File: src/rtl/piso_tx.sv
// piso_tx: parallel-in, serial-out transmitter.
// Words go out MSB first at one bit per cycle. A one-word hold register
// lets the next word queue up while the current one shifts, so a
// continuously valid source streams with no idle gap between words.
module piso_tx #(
  parameter int WIDTH = 4
) (
  input  logic             clk,
  input  logic             reset,
  input  logic [WIDTH-1:0] data_in,
  input  logic             data_valid,
  output logic             data_ready,
  output logic             serial_out,
  output logic             frame_start,
  output logic             done,
  output logic             busy
);

  localparam int CW = (WIDTH > 2) ? $clog2(WIDTH) : 1;
  localparam logic [CW-1:0] LAST_BIT = CW'(WIDTH - 1);

  typedef enum logic {
    IDLE  = 1'b0,
    SHIFT = 1'b1
  } state_t;

  state_t           r_state;
  logic [WIDTH-1:0] r_shift;
  logic [CW-1:0]    r_cnt;
  logic [WIDTH-1:0] r_hold;
  logic             r_holdValid;

  logic w_accept;
  logic w_lastBit;

  // Handshake completes when the source offers a word and the hold slot is free
  always_comb begin
    w_accept  = data_valid && !r_holdValid;
    w_lastBit = (r_cnt == LAST_BIT);
  end

  // Transmit state machine: loads the shifter, queues a word in the hold
  // register mid-frame, and chains frames back to back at the LSB boundary
  always_ff @(posedge clk or negedge reset) begin
    if (!reset) begin
      r_state     <= IDLE;
      r_shift     <= '0;
      r_cnt       <= '0;
      r_hold      <= '0;
      r_holdValid <= 1'b0;
    end else begin
      case (r_state)
        IDLE: begin
          if (w_accept) begin
            r_shift <= data_in;
            r_cnt   <= '0;
            r_state <= SHIFT;
          end
        end
        SHIFT: begin
          if (!w_lastBit) begin
            r_shift <= {r_shift[WIDTH-2:0], 1'b0};
            r_cnt   <= r_cnt + CW'(1);
            if (w_accept) begin
              r_hold      <= data_in;
              r_holdValid <= 1'b1;
            end
          end else if (r_holdValid) begin
            r_shift     <= r_hold;
            r_holdValid <= 1'b0;
            r_cnt       <= '0;
          end else if (w_accept) begin
            r_shift <= data_in;
            r_cnt   <= '0;
          end else begin
            r_shift <= '0;
            r_cnt   <= '0;
            r_state <= IDLE;
          end
        end
        default: begin
          r_state <= IDLE;
          r_shift <= '0;
          r_cnt   <= '0;
        end
      endcase
    end
  end

  // Outputs are pure decodes of registered state; the shifter is zero in IDLE
  always_comb begin
    data_ready  = !r_holdValid;
    serial_out  = r_shift[WIDTH-1];
    busy        = (r_state == SHIFT);
    frame_start = (r_state == SHIFT) && (r_cnt == '0);
    done        = (r_state == SHIFT) && w_lastBit;
  end

endmodule
File: config.mk
export PLATFORM = ihp-sg13g2
export DESIGN_NAME = piso_tx
export DESIGN_NICKNAME = d
export VERILOG_FILES = /design/src/rtl/piso_tx.sv
export SDC_FILE = /design/constraint.sdc
export NUM_CORES = 1
export LEC_CHECK = 0
export BUFFER_PORTS_ARGS = -buffer_cell sg13g2_buf_2
export CAP_MARGIN = 40
export CORE_AREA = 20 20 83 86
export DETAILED_ROUTE_END_ITERATION = 12
export DIE_AREA = 0 0 103 106
export SLEW_MARGIN = 20
export SYNTH_ARGS = -nofsm -noshare
export SYNTH_HDL_FRONTEND = slang
export SYNTH_SLANG_ARGS = --single-unit
File: constraint.sdc
create_clock -name clk -period 2.3 [get_ports clk]
set_input_delay 0 -clock clk [delete_from_list [all_inputs] [get_ports clk]]
set_output_delay 0 -clock clk [all_outputs]
set_load 0.01 [all_outputs]
# Word level (Yosys, flattened, before mapping)
# Cells that the tools add are included.
[word_totals]
input_bits = 7
out_inout_bits = 5
reg_bits = 12
[op_classes]
eq_ne = 2
reduce_logical = 8
n_addsub = 1
bitwise_logic = 2
mux = 14
[op_table]
columns = ["op", "n"]
rows = [
  ["two-way mux 4 bit", 4],
  ["one-hot mux 4 bit (2 select lines)", 1],
  ["two-way mux 1 bit", 5],
  ["two-way mux 2 bit", 2],
  ["one-hot mux 2 bit (2 select lines)", 1],
  ["logical AND 1 bit", 3],
  ["AND reduction 3 bit", 1],
  ["adder 2 x 1 -> 2 bit, second input constant", 1],
  ["== test 2 bit, second input constant", 1],
  ["zero test 2 bit", 1],
  ["inequality test 2 bit, second input constant", 1],
  ["inverter 1 bit", 2],
  ["one-hot mux 1 bit (2 select lines)", 1],
  ["AND reduction 2 bit", 1],
  ["nonzero test 2 bit", 1],
  ["zero test 1 bit", 1],
]

# Depth between registers and ports, before layout
# Gate-level depths: netlist (run 1).
[logic_depth]
depth_word = 6
ltp_mapped = 4

# Worst setup path after synthesis (run 1)
# No wires, ideal clock.
[synth_path]
path_type = "register -> register"
start = "register r_holdValid"
end = "register r_hold[1]"
synth_period_minus_slack_ns = 0.814
setup_ns = 0.122
required_ns = 2.178
setup_slack_ns = 1.486
stages_incl_launch_ff = 5
t_arrival_ns = 0.693
cell_sequence = "dfrbpq_1 -> nor2b_2 -> and3_1 -> buf_8 -> mux2_1"
[synth_between]
elab_chain_len = 3
[synth_lines]
columns = ["item", "line_no", "source"]
rows = [
  ["start, declared", "31", "logic r_holdValid;"],
  ["start signal, assigned", "50", "r_holdValid <= 1'b0;"],
  ["start signal, assigned", "66", "r_holdValid <= 1'b1;"],
  ["start signal, assigned", "70", "r_holdValid <= 1'b0;"],
  ["zero test 1 bit", "38", "w_accept = data_valid && !r_holdValid;"],
  ["logical AND 1 bit", "38", ""],
  ["AND reduction 3 bit (no source line)", "--", ""],
  ["end signal, assigned", "65", "r_hold <= data_in;"],
  ["end, declared", "30", "logic [WIDTH-1:0] r_hold;"],
]
# No other way between the ends.
# A chain may end at the register's enable or synchronous reset.

# Final worst setup path (run 1)
[layout_path]
start = "register r_holdValid"
end = "register r_hold[2]"
# Same word-level chain as after synthesis.

==> results of run 1 <==
## flip-flops by register name, summed over array words and instances, names as in the netlist
signal / cells
r_hold: 4
r_shift: 4
r_cnt: 2
busy: 1
r_holdValid: 1
## layout make-up
class | count | area [µm²] | area share
flip-flops and latches | 12 | 588 | 0.481
multi-input cells | 43 | 479 | 0.392
repair buffers | 14 | 122 | 0.0996
clock buffers | 3 | 27.2 | 0.0223
inverters | 1 | 5.44 | 0.00446
## cells in the mapped netlist (all sizes together)
| library cell | n | area share |
|---|---|---|
| and2 | 2 | 0.016 |
| nor2 | 2 | 0.013 |
| o21ai | 9 | 0.074 |
| nor2b | 1 | 0.012 |
| xor2 | 1 | 0.013 |
| mux2 | 7 | 0.12 |
| or2 | 2 | 0.018 |
| a21oi | 2 | 0.016 |
| inv | 1 | 0.0049 |
| a221oi | 3 | 0.039 |
| and3 | 1 | 0.012 |
| dfrbpq | 12 | 0.53 |
| buf | 2 | 0.028 |
| nand2b | 6 | 0.054 |
| nand3 | 1 | 0.0082 |
| nand2 | 6 | 0.043 |
## worst max-delay path by stage
stage          cells past startpoint   startpoint   endpoint
3_3_place_gp                       3  r_holdValid  r_hold[3]
2_1_floorplan                      4  r_holdValid  r_hold[1]
3_5_place_dp                       3  r_holdValid  r_hold[2]
6_report                           3  r_holdValid  r_hold[2]
4_1_cts                            3  r_holdValid  r_hold[1]
5_1_grt                            3  r_holdValid  r_hold[2]
## metal layers
| metal | part of all wire | GRT usage | up-vias |
|---|---|---|---|
| Metal3 | 0.50 | 0.0464 | 4 |
| Metal1 | - | - | 242 |
| Metal4 | 0.0058 | 0 | 0 |
| Metal5 | 0 | 0 | - |
| Metal2 | 0.49 | 0.0538 | 206 |
## through the flow
step | util | hold slack [ns] | power, W
2_1_floorplan | - | 0.0970 | 0.000660
5_1_grt | 0.324 | 0.0296 | 0.000837
6_report | 0.324 | 0.0407 | 0.000791
3_5_place_dp | 0.316 | 0.214 | 0.000733
4_1_cts | 0.324 | 0.0391 | 0.000799
3_3_place_gp | 0.316 | 0.210 | 0.000725
## kinds of logic after synthesis
kind of cell / after synthesis / synth area share
flip-flops: 12 / 0.533
multiplexers: 7 / 0.115
buffers and inverters: 3 / 0.0329
AND/OR/NAND/NOR: 21 / 0.176
AO/OA/AOI/OAI: 14 / 0.130
XOR/XNOR: 1 / 0.0132
## power breakdown
part / switching (W) / total (W) / internal, W
Clock: 0.0000413 / 0.0000676 / 0.0000261
Combinational: 0.000114 / 0.000252 / 0.000137
Sequential: 0.0000540 / 0.000472 / 0.000418
==> results.md, run 1 <==
* Status: finished clean
* Worst hold path startpoint: data_in[0]
* Hold-fix buffer count after cts at 0
* Count of different cell masters after synthesis at 20
* Final setup viols at 0
* Hold Vio Cnt, Final at 0
* Worst IR Drop VDD at roughly 3.2 mV
* First-pass GRT wire length at 2.95 mm
* Fin cells at 73
* Wl on Metal2 at around 940 µm
* Die footprint at 10900 µm²
* Antenna fix cells at 0
* Max Freq at 1090 MHz
* Crit. End Element: flop
* Pleak at 162 nW
* Routed wl Metal4 at 11 µm
* Area after DPL at 1190 µm²
* Reg2reg setup slack at 1.38 ns
* Least-Margin Pin Slew at 0.180 ns
* R2R Path End: r_hold[2]
* Dpl ws at 1.39 ns
* Commonest non-fill, non-tap cell in the layout: buf_2
* Yosys reg bits at 12
* Ys Warns at 1
* Well tap count at 0
* Die W at 103 µm
* # rows at 16
* CTS-repair resized insts at 0
* I/O Pins at 12
* Net Count, Synth at 65
* Starting Density at 0.292
* H-Tree Level Count at 1
* Final critical-path required period at 0.919 ns
* Die Y at 106 µm
* Setup Buffers After CTS at 0
* Max-slew violation count at 0
* Required time worst endpoint at roughly 2.4 ns
* Average size of a mapped cell at 19.0 µm²
* Metal3 routed WL at 949 µm
* Worst Setup Start Kind: flop
* Top delay family on crit path: simple AND/OR/NAND/NOR gates
* Initial antenna violation count at 0
* Largest net degree at the start of global routing at 9
* CP max-delay cell: dfrbpq_1
* Share of layout cells above drive strength 1 at 0.247
* Total Routing Usage GR at 0.0249
* Setup_tns at 0 ns
* R2R depth at 3
* Sequential area share after synthesis at 0.533
* Max-fanout violation count at 0
* Max_cap viols at 0
* Clock Skew at about 0.0044 ns
* Power per Cell Area at 648 nW/µm²
* Most frequent cells in the layout: 14 x buf_2, 12 x dfrbpq_1, 9 x o21ai_1, 7 x mux2_1
* Placeable Area at about 3800 µm²
* RSZ-0062 raised after global routing: no
* Worst EP arrival at 0.97 ns
* Clock tree buffer depth at 2
* Synthesized area at 1100 µm²
* Fill count at 260
* Area Overhead vs Synth at 10.7%
* Placed cell count at 70
* CTS sink count at 12
* FF-to-FF Start: r_holdValid
* Via-per-instance ratio at 6.19
* Final wirelength at 1.90 mm
* Clock root cell: buf_2
* Latest clock arrival within the worst-skew pair at 0.17 ns
* Max FO, Critical Path at 8
* Setup ws final at 1.38 ns
* DRT iter0 DRCs at 20
* Worst min path class: input pin to flop
* Grt total ovfl at 0
* Buf+Inv Stages, Crit Path at 0
* Worst hold endpoint: r_hold[0]
* Initial DRT Pass Iterations at 4
* Dpl hpwl at 1.51 mm
* Max incr delay on CP at 0.26 ns
* Final worst path period share at 0.400
* Clock Pin Slew Worst Setup and Hold Paths at about 0.06 ns
* Final Net Count at slightly above 80
* WHS Path Cells at 2
* Via count at ~450
* Cells after Synth at 58
* CTS buffer count at 3
* Final design area excluding fillers at 1220 µm²
* Slew headroom at 0.928
* RD Place Congestion at roughly 0.5
* CTS tree: done
* Avg WL per Cell at 26.0 µm
* Crit-path cells: nor2b_2 -> and3_1 -> mux2_1
* Vias in the first global route at 515
* DRC errors left at 0
* Post-route ant nets at 0
* Critical path class: flop to flop
* Input/output buffers at 11
Power figures use the tool's default switching activity.
==> run 2: changes to the inputs <==
==> constraint.sdc (replaced) <==
create_clock -name clk -period 0.86 [get_ports clk]
set_input_delay 0 -clock clk [delete_from_list [all_inputs] [get_ports clk]]
set_output_delay 0 -clock clk [all_outputs]
set_load 0.01 [all_outputs]
==> run 2 against run 1 <==
Compared with the run above:
- utilization is 2.0 points higher
- sequential power increased to 2.6 times the previous value
- critical endpoint is now r_shift[2]
- count of clock-buffer cells in the layout is the same
- non-clock buffer count increased by 7
- final area is 6.1% higher
- via count up 4.9%
- clock skew is 0.0015 ns lower
- fmax rose by 17%
- critical path depth increased by 1
==> results.md, run 2 (synthesis gave the netlist of run 1 again) <==
* Status: finished clean (unchanged)
* Final worst path period share at 0.914 (was 0.400)
* Input/output buffers at 11 (unchanged)
* Required time worst endpoint at 0.91 ns (was 2.36 ns)
* Power per Cell Area at 1710 nW/µm² (was 648 nW/µm²)
* CTS buffer count at 3 (unchanged)
* Hold_ws at 0.0212 ns (was 0.0407 ns)
* H-Tree Level Count at 1 (unchanged)
* Initial antenna violation count at 0 (unchanged)
* Latest clock arrival within the worst-skew pair at 0.17 ns (about the same)
* Crit-path cells: nand2b_2 -> mux2_1 -> nand2b_1 -> o21ai_1 (was nor2b_2 -> and3_1 -> mux2_1)
* Fill count at 250 (was 260)
* Clock Pin Slew Worst Setup and Hold Paths at 0.07 ns (was 0.06 ns)
* Clock Skew at 0.00289 ns (was 0.00442 ns)
* Die footprint at 10900 µm² (unchanged)
* CTS sink count at 12 (unchanged)
* Largest net degree at the start of global routing at 9 (unchanged)
* R2R Path End: r_shift[2] (was r_hold[2])
* Wl on Metal2 at 957 µm (was 935 µm)
* Largest registers: r_hold x4, r_shift x4, r_cnt x2 (unchanged)
* Crit. End Element: flop (unchanged)
* Via-per-instance ratio at 5.93 (was 6.19)
* Capture point of the worst path: r_shift[2] (was r_hold[2])
* Max-fanout violation count at 0 (unchanged)
* Reg area at 590 µm² (was 588 µm²)
* Final Net Count at 89 (was 82)
* Die Y at 106 µm (unchanged)
* Area Overhead vs Synth at 17.4% (was 10.7%)
* Clock tree buffer depth at 2 (unchanged)
* R2R depth at 4 (was 3)
* CP Launch Point: r_holdValid (unchanged)
* Setup_tns at 0 ns (unchanged)
* Vias in the first global route at 500 (was 515)
* Worst min path class: input pin to flop (unchanged)
* Antenna fix cells at 0 (unchanged)
* Share of layout cells above drive strength 1 at 0.300 (was 0.247)
* Well tap count at 0 (unchanged)
* Commonest non-fill, non-tap cell in the layout: buf_2 (unchanged)
* Final critical-path required period at 0.786 ns (was 0.919 ns)
* DRT iter0 DRCs at 32 (was 20)
* Reg2reg setup slack at 0.07 ns (was 1.38 ns)
* Starting Density at 0.292 (unchanged)
* Routed wl Metal4 at 3 µm (was 11 µm)
* I/O Pins at 12 (unchanged)
* Avg WL per Cell at 24.7 µm (was 26.0 µm)
* Hold Vio Cnt, Final at 0 (unchanged)
* Max incr delay on CP at 0.23 ns (was 0.26 ns)
* FF-to-FF Start: r_holdValid (unchanged)
* Pleak at 160 nW (was 162 nW)
* Worst EP arrival at 0.83 ns (was 0.97 ns)
* Most frequent cells in the layout: 16 x buf_2, 11 x dfrbpq_1, 9 x o21ai_1, 7 x mux2_1, 7 x buf_1 (was 14 x buf_2, 12 x dfrbpq_1, 9 x o21ai_1, 7 x mux2_1)
* Slew headroom at 0.943 (was 0.928)
* CTS tree: done (unchanged)
* Final setup viols at 0 (unchanged)
* Worst Setup Start Kind: flop (unchanged)
* Worst IR Drop VDD at 8.04 mV (was 3.19 mV)
* # rows at 16 (unchanged)
* Dpl hpwl at 1.53 mm (was 1.51 mm)
* Initial DRT Pass Iterations at 2 (was 4)
* Max-slew violation count at 0 (unchanged)
* Hold-fix buffer count after cts at 0 (unchanged)
* RD Place Congestion at 0.503 (was 0.509)
* Post-route ant nets at 0 (unchanged)
* Placeable Area at 3770 µm² (unchanged)
* Die W at 103 µm (unchanged)
* Via count at 474 (was 452)
* Least-Margin Pin Slew at 0.142 ns (was 0.180 ns)
* Total Routing Usage GR at 0.0262 (was 0.0249)
* Max Freq at 1270 MHz (was 1090 MHz)
* Grt total ovfl at 0 (unchanged)
* Final wirelength at 1.98 mm (was 1.90 mm)
* First-pass GRT wire length at 3.02 mm (was 2.95 mm)
* Max FO, Critical Path at 5 (was 8)
* CP max-delay cell: dfrbpq_1 (unchanged)
* Critical path class: flop to flop (unchanged)
* Metal3 routed WL at 1.02 mm (was 949 µm)
* Area of the multi-input gates at 481 µm² (was 479 µm²)
* RSZ-0062 raised after global routing: no (unchanged)
* Clock root cell: buf_2 (unchanged)
* Max_cap viols at 0 (unchanged)
* DRC errors left at 0 (unchanged)
## run 2: changes by cell type in the layout (fill, tap and decap cells not counted), sizes merged
cell,change
buf,+7
## run 2: critical path, delay by kind of cell (launching register included)
kind / cells / cell delay [ns]
compound gates: 1 / 0.04
mux: 1 / 0.16
flops: 1 / 0.23
simple gates: 2 / 0.24
## run 2: how the worst min path moves through the flow
stage                     from         to  slack (ns)  cells after the start
floorplan                reset       busy         0.1                      0
global placement    data_in[0]  r_hold[0]        0.20                      2
detailed placement  data_in[0]  r_hold[0]        0.20                      2
CTS                 data_in[0]  r_hold[0]        0.02                      2
global route        data_in[1]  r_hold[1]        0.02                      2
finish              data_in[0]  r_hold[0]        0.02                      2
## run 2: cell type report
cell class                 count  area share
clock buffer                   3      0.0210
inverter                       1     0.00420
multi-input combinational     43       0.371
sequential                    12       0.455
timing repair buffer          21       0.148
## run 2: what timing repair did
action                                  4_1_cts  5_1_grt
resized for setup                             2        6
endpoints found under the setup margin        1        7
setup buffers                                 0        1
## run 2: per-stage QoR
| stage | instance area [µm²] | utilization | setup WS [ns] | std cells | power [W] |
|---|---|---|---|---|---|
| 5_1_grt | 1300 | 0.343 | 0.0143 | 80 | 0.00234 |
| 6_report | 1300 | 0.343 | 0.0739 | 80 | 0.00222 |
| 3_3_place_gp | 1240 | 0.328 | 0.0537 | 76 | 0.00199 |
| 4_1_cts | 1270 | 0.336 | 0.0119 | 79 | 0.00219 |
| 3_5_place_dp | 1240 | 0.328 | 0.0543 | 76 | 0.00200 |
| 2_1_floorplan | 1100 | - | 0.0456 | 58 | 0.00176 |
## run 2: power breakdown
part | total (W) | internal (W) | switching (W)
combinational | 0.000788 | 0.000441 | 0.000347
sequential | 0.00124 | 0.00112 | 0.000121
clock | 0.000188 | 0.0000701 | 0.000118
total | 0.00222 | 0.00163 | 0.000585
## run 2: routing by layer
layer   global-route usage  share of wire
Metal5                   0              0
Metal4                   0         0.0015
Metal3              0.0520           0.51
Metal2              0.0524           0.48
